### src/rtl/hazard_ctrl.sv
// Pipeline hazard controller for the 5-stage RV32 core: execute-stage forwarding selects,
// per-stage stall/flush controls with mem-wait and mul/div freeze states, and a stall counter.
module hazard_ctrl #(
  parameter int unsigned RA_W  = 5,
  parameter int unsigned CNT_W = 16
) (
  input  logic             clk_i,
  input  logic             rst_ni,
  input  logic [RA_W-1:0]  rs1_addr_dec_i,
  input  logic [RA_W-1:0]  rs2_addr_dec_i,
  input  logic [RA_W-1:0]  rs1_addr_ex_i,
  input  logic [RA_W-1:0]  rs2_addr_ex_i,
  input  logic [RA_W-1:0]  rd_addr_ex_i,
  input  logic             load_ex_i,
  input  logic [RA_W-1:0]  rd_addr_mem_i,
  input  logic             rd_write_mem_i,
  input  logic [RA_W-1:0]  rd_addr_wb_i,
  input  logic             rd_write_wb_i,
  input  logic             taken_ex_i,
  input  logic             md_busy_ex_i,
  input  logic             md_done_i,
  input  logic             dmem_req_mem_i,
  input  logic             dmem_ready_i,
  input  logic             perf_clr_i,
  output logic [1:0]       fwd_src1_o,
  output logic [1:0]       fwd_src2_o,
  output logic             pc_stall_o,
  output logic             fe_stall_o,
  output logic             dec_stall_o,
  output logic             ex_stall_o,
  output logic             flush_fe_o,
  output logic             flush_dec_o,
  output logic             flush_ex_o,
  output logic [CNT_W-1:0] stall_cnt_o
);

  typedef enum logic [1:0] {StRun, StMemWait, StMdWait} state_e;

  state_e             state_q, state_d;
  logic [CNT_W-1:0]   cnt_q, cnt_d;
  logic               pc_stall, fe_stall, dec_stall, ex_stall;
  logic               flush_fe, flush_dec, flush_ex;
  logic               mem_wait, md_wait, load_use;

  // x0 is hardwired to zero, so a write to it never produces forwardable data.
  function automatic logic [1:0] fwd_sel(input logic [RA_W-1:0] rs,
                                         input logic [RA_W-1:0] rd_mem, input logic wr_mem,
                                         input logic [RA_W-1:0] rd_wb, input logic wr_wb);
    if (wr_mem && (rd_mem != '0) && (rd_mem == rs)) begin
      return 2'b01;
    end else if (wr_wb && (rd_wb != '0) && (rd_wb == rs)) begin
      return 2'b10;
    end
    return 2'b00;
  endfunction

  assign fwd_src1_o = rst_ni ? fwd_sel(rs1_addr_ex_i, rd_addr_mem_i, rd_write_mem_i,
                                       rd_addr_wb_i, rd_write_wb_i) : 2'b00;
  assign fwd_src2_o = rst_ni ? fwd_sel(rs2_addr_ex_i, rd_addr_mem_i, rd_write_mem_i,
                                       rd_addr_wb_i, rd_write_wb_i) : 2'b00;

  assign md_wait  = md_busy_ex_i & ~md_done_i;
  assign load_use = load_ex_i & (rd_addr_ex_i != '0) &
                    ((rd_addr_ex_i == rs1_addr_dec_i) | (rd_addr_ex_i == rs2_addr_dec_i));
  // Once waiting on memory only dmem_ready matters; the request is assumed held.
  assign mem_wait = (state_q == StMemWait) ? ~dmem_ready_i : (dmem_req_mem_i & ~dmem_ready_i);

  always_comb begin
    state_d   = state_q;
    pc_stall  = 1'b0;
    fe_stall  = 1'b0;
    dec_stall = 1'b0;
    ex_stall  = 1'b0;
    flush_fe  = 1'b0;
    flush_dec = 1'b0;
    flush_ex  = 1'b0;
    case (state_q)
      StRun, StMemWait: begin
        state_d = StRun;
        if (mem_wait) begin
          {pc_stall, fe_stall, dec_stall, ex_stall} = 4'b1111;
          state_d = StMemWait;
        end else if (md_wait) begin
          {pc_stall, fe_stall, dec_stall, ex_stall} = 4'b1111;
          flush_ex = 1'b1;
          state_d  = StMdWait;
        end else if (taken_ex_i) begin
          flush_fe  = 1'b1;
          flush_dec = 1'b1;
        end else if (load_use) begin
          pc_stall  = 1'b1;
          fe_stall  = 1'b1;
          flush_dec = 1'b1;
        end
      end
      StMdWait: begin
        // Execute holds the mul/div, so branch and load-use cannot apply here.
        if (!md_done_i) begin
          {pc_stall, fe_stall, dec_stall, ex_stall} = 4'b1111;
          flush_ex = 1'b1;
        end else begin
          state_d = StRun;
        end
      end
      default: state_d = StRun;
    endcase
  end

  assign pc_stall_o  = rst_ni & pc_stall;
  assign fe_stall_o  = rst_ni & fe_stall;
  assign dec_stall_o = rst_ni & dec_stall;
  assign ex_stall_o  = rst_ni & ex_stall;
  assign flush_fe_o  = rst_ni & flush_fe;
  assign flush_dec_o = rst_ni & flush_dec;
  assign flush_ex_o  = rst_ni & flush_ex;

  always_comb begin
    cnt_d = cnt_q;
    if (perf_clr_i) begin
      cnt_d = '0;
    end else if (pc_stall && (cnt_q != '1)) begin
      cnt_d = cnt_q + CNT_W'(1);
    end
  end

  assign stall_cnt_o = cnt_q;

  always_ff @(posedge clk_i or negedge rst_ni) begin
    if (!rst_ni) begin
      state_q <= StRun;
      cnt_q   <= '0;
    end else begin
      state_q <= state_d;
      cnt_q   <= cnt_d;
    end
  end

endmodule

### config.mk
export PLATFORM = asap7
export DESIGN_NAME = hazard_ctrl
export DESIGN_NICKNAME = d
export VERILOG_FILES = /design/src/rtl/hazard_ctrl.sv
export SDC_FILE = /design/constraint.sdc
export NUM_CORES = 1
export LEC_CHECK = 0
export ABC_CLOCK_PERIOD_IN_PS = 385
export BUFFER_PORTS_ARGS = -buffer_cell BUFx2_ASAP7_75t_R
export CAP_MARGIN = 20
export CORE_MARGIN = 0.75
export CORE_UTILIZATION = 40
export CORNER = TC
export DETAILED_ROUTE_END_ITERATION = 10
export PLACE_DENSITY_LB_ADDON = 0.25
export SYNTH_ARGS = -nofsm -noshare
export SYNTH_HDL_FRONTEND = slang
export SYNTH_SLANG_ARGS = --single-unit
### constraint.sdc
# times in ps, capacitances in fF
create_clock -name clk_i -period 385 [get_ports clk_i]
set_clock_uncertainty 5 [all_clocks]
set_input_delay 57.75 -clock clk_i [delete_from_list [all_inputs] [get_ports clk_i]]
set_output_delay 57.75 -clock clk_i [all_outputs]
set_load 5 [all_outputs]
==> impl_metrics.tcl <==
set metrics [dict create \
    outcome "finished clean" \
    synth.area.top_cells "DFFASRHQNx1 (29%), XNOR2x2 (22%), INVx1 (4.2%), OA21x2 (3.9%), OA211x2 (3.4%)" \
    fin_area_um2 31.5 \
    dp_hpwl_um 421 \
    timing.slew.headroom 0.686 \
    leakagePower_nw 24.8 \
    synth_top_area_frac 0.288 \
    place_congestion 0.573 \
    hold_slack_ps 22.6 \
    intPower_mw 0.0784 \
    synthDistinctLibCells 30 \
    drt_wl_total_um 489 \
    grt_first_pass_wirelength_um 840 \
    clock_latency_ps 46 \
    min_path_type "in2reg" \
    dpl.cell_count 317 \
    start_util 0.409 \
    wl_per_cell_um 1.52 \
    io_pins 73 \
    max_freq_ghz 2.70 \
    cts_buffers 3 \
    grt_max_degree 22 \
    via_count 1932 \
    h-tree-depth 1 \
    synthCells 173 \
    layout_commonest_cell "BUFx2" \
    worst_pin_slew_ps 101 \
    layout.nets 312 \
    worst-endpoint-arrival_ps 396 \
    die-area_um2 84.6 \
    n_antenna_cell 0 \
    pwr-share-clk 0.274 \
    cp.required_ps 411 \
    fin_crit_sh 0.963 \
    drt_drc_violations_left 0 \
    grt_pass1_vias 1956 \
    vdd_drop_max_uv 1540 \
    ys_seq_area_frac 0.288 \
    p_sw_frac 0.377 \
    wl_m3_um 239 \
    die_y_um 9.20 \
    grt_overflow 0 \
    seqPwrFrac 0.273 \
    hold_viol 0 \
    drt_first_pass_iters 2 \
    cts_setup_buffers 0 \
    timing_max_transition_violations_final 0 \
    rows 28 \
    avgSynthCellArea_um2 0.137 \
    postCtsHoldBufs 0 \
    rsz0062_at_grt "no" \
    power_switching_mw 0.0475 \
    setup_viol 0 \
    crit_fanout 21 \
    end_kind "flop" \
    p_total_mw 0.126 \
    cts_sinks 18 \
    drive_above_1_share 0.566 \
    ys_ff_latch 18 \
    clockRootBuffer "BUFx2" \
    fin_setup_tns_ps 0 \
    vias_per_cell 6.02 \
    p_comb_frac 0.454 \
    clockBufferDepth 2 \
    yosysWarningCount 1 \
    drt-m2-wl_um 173 \
    synthToLayoutAreaGrowth_pct 33.0 \
    portBuffers 72 \
    core_um2 58.0 \
    drt_iter0_drc 26 \
    stdcell_count 321 \
    grtUsageTotal 0.0746 \
    place_area_um2 31.1 \
    syn-cell-area_um2 23.7 \
    p_per_area_nw_per_um2 4000 \
    cts_resized 0 \
    cp-start-kind "flop" \
    crit_type "reg2reg" \
    max-cap-violations 0 \
    chipWidth_um 9.20 \
    drt.antenna.violating_nets 0 \
    path_clk_slew_ps 33 \
    cts_tree "done" \
    route.m4.wl_um 43 \
    layout_common_cells "BUFx2 (75), XNOR2x2 (32), INVx1 (23)" \
    min_period_ps 371 \
    synth_largest_area_cell "DFFASRHQNx1" \
]
-- layout make-up --
cell class | count | area, um2
Clock buffer | 4 | 0.394
Inverter | 23 | 1.01
Tap cell | 56 | 1.63
Multi-Input combinational cell | 124 | 15.1
Timing Repair Buffer | 78 | 5.77
Tie cell | 18 | 0.787
Sequential cell | 18 | 6.82
Fill cell | 347 | 26.5
-- critical path, cell delays in order (launching register included) --
cell and delay [ps]:
DFFASRHQNx1 76, OR4x2 56, OR3x2 43, OR4x2 56, NAND3x2 53, XNOR2x2 42
AND2x2 19
-- power groups by stage --
| stage | Sequential [mW] | Clock [mW] | Combinational, mW |
|---|---|---|---|
| floorplan | 0.0360 | 0 | 0.0406 |
| global placement | 0.0355 | 0 | 0.0571 |
| detailed placement | 0.0355 | 0 | 0.0574 |
| CTS | 0.0343 | 0.0348 | 0.0574 |
| global route | 0.0344 | 0.0369 | 0.0600 |
| finish | 0.0343 | 0.0345 | 0.0571 |
-- synth_stat cells --
master       number
AND3x2            2
AOI21x1           3
DFFASRHQNx1      18
INVx1            23
AND3x1            7
OA21x2            9
AO22x1            1
BUFx2             4
AOI211x1          1
NAND3x2           1
OAI21x1           7
OA211x2           7
OR3x1             7
AND5x1            5
AND4x1            4
OR5x1             3
OR4x2             5
OR2x2             6
AO32x1            1
XNOR2x2          32
TIEHIx1           1
AO21x1            3
AND2x2            4
OR4x1             3
AND4x2            1
BUFx6f            3
NOR2x1            4
NOR3x1            5
OR3x2             1
NAND2x1           2
-- kinds of logic after synthesis --
logic type / Yosys count / synth area share
and+or+nand+nor: 60 / 0.269
AOI/OAI and AO/OA: 32 / 0.151
xor gates and xnor gates: 32 / 0.217
buffers and inverters: 30 / 0.0732
DFF: 18 / 0.288
other: 1 / 0.00185
-- stage by stage --
stage	setup slack, ps	utilization
3_5_place_dp	22.9	0.537
5_1_grt	6.29	0.544
6_report	14.4	0.544
4_1_cts	17.3	0.544
3_3_place_gp	25.8	0.537
2_1_floorplan	31.1	-
-- flip-flops by register name, summed over array words and instances, names as in the netlist --
| signal | count |
|---|---|
| stall_cnt_o | 16 |
| state_q | 2 |
-- worst paths after layout --
| check | start | to | slack (ps) | cells past startpoint |
|---|---|---|---|---|
| max | stall_cnt_o[8] | stall_cnt_o[0] | 14 | 6 |
| min | perf_clr_i | stall_cnt_o[11] | 23 | 2 |
| max reg2reg | stall_cnt_o[8] | stall_cnt_o[0] | 14 | 6 |
| min reg2reg | stall_cnt_o[15] | stall_cnt_o[15] | 55 | 1 |
| max in group asynchronous | rst_ni | stall_cnt_o[9] | 320 | 2 |
| min in group asynchronous | rst_ni | stall_cnt_o[7] | 28 | 2 |
-- routing by layer --
metal,up-vias,track usage,share of wire
M3,121,0.152,0.49
M2,997,0.151,0.35
M5,0,0.0359,0.067
M4,46,0.0252,0.088
M7,-,0,0
M6,0,0,0
M1,768,-,-
No activity file was read; power rests on OpenSTA's default activity.
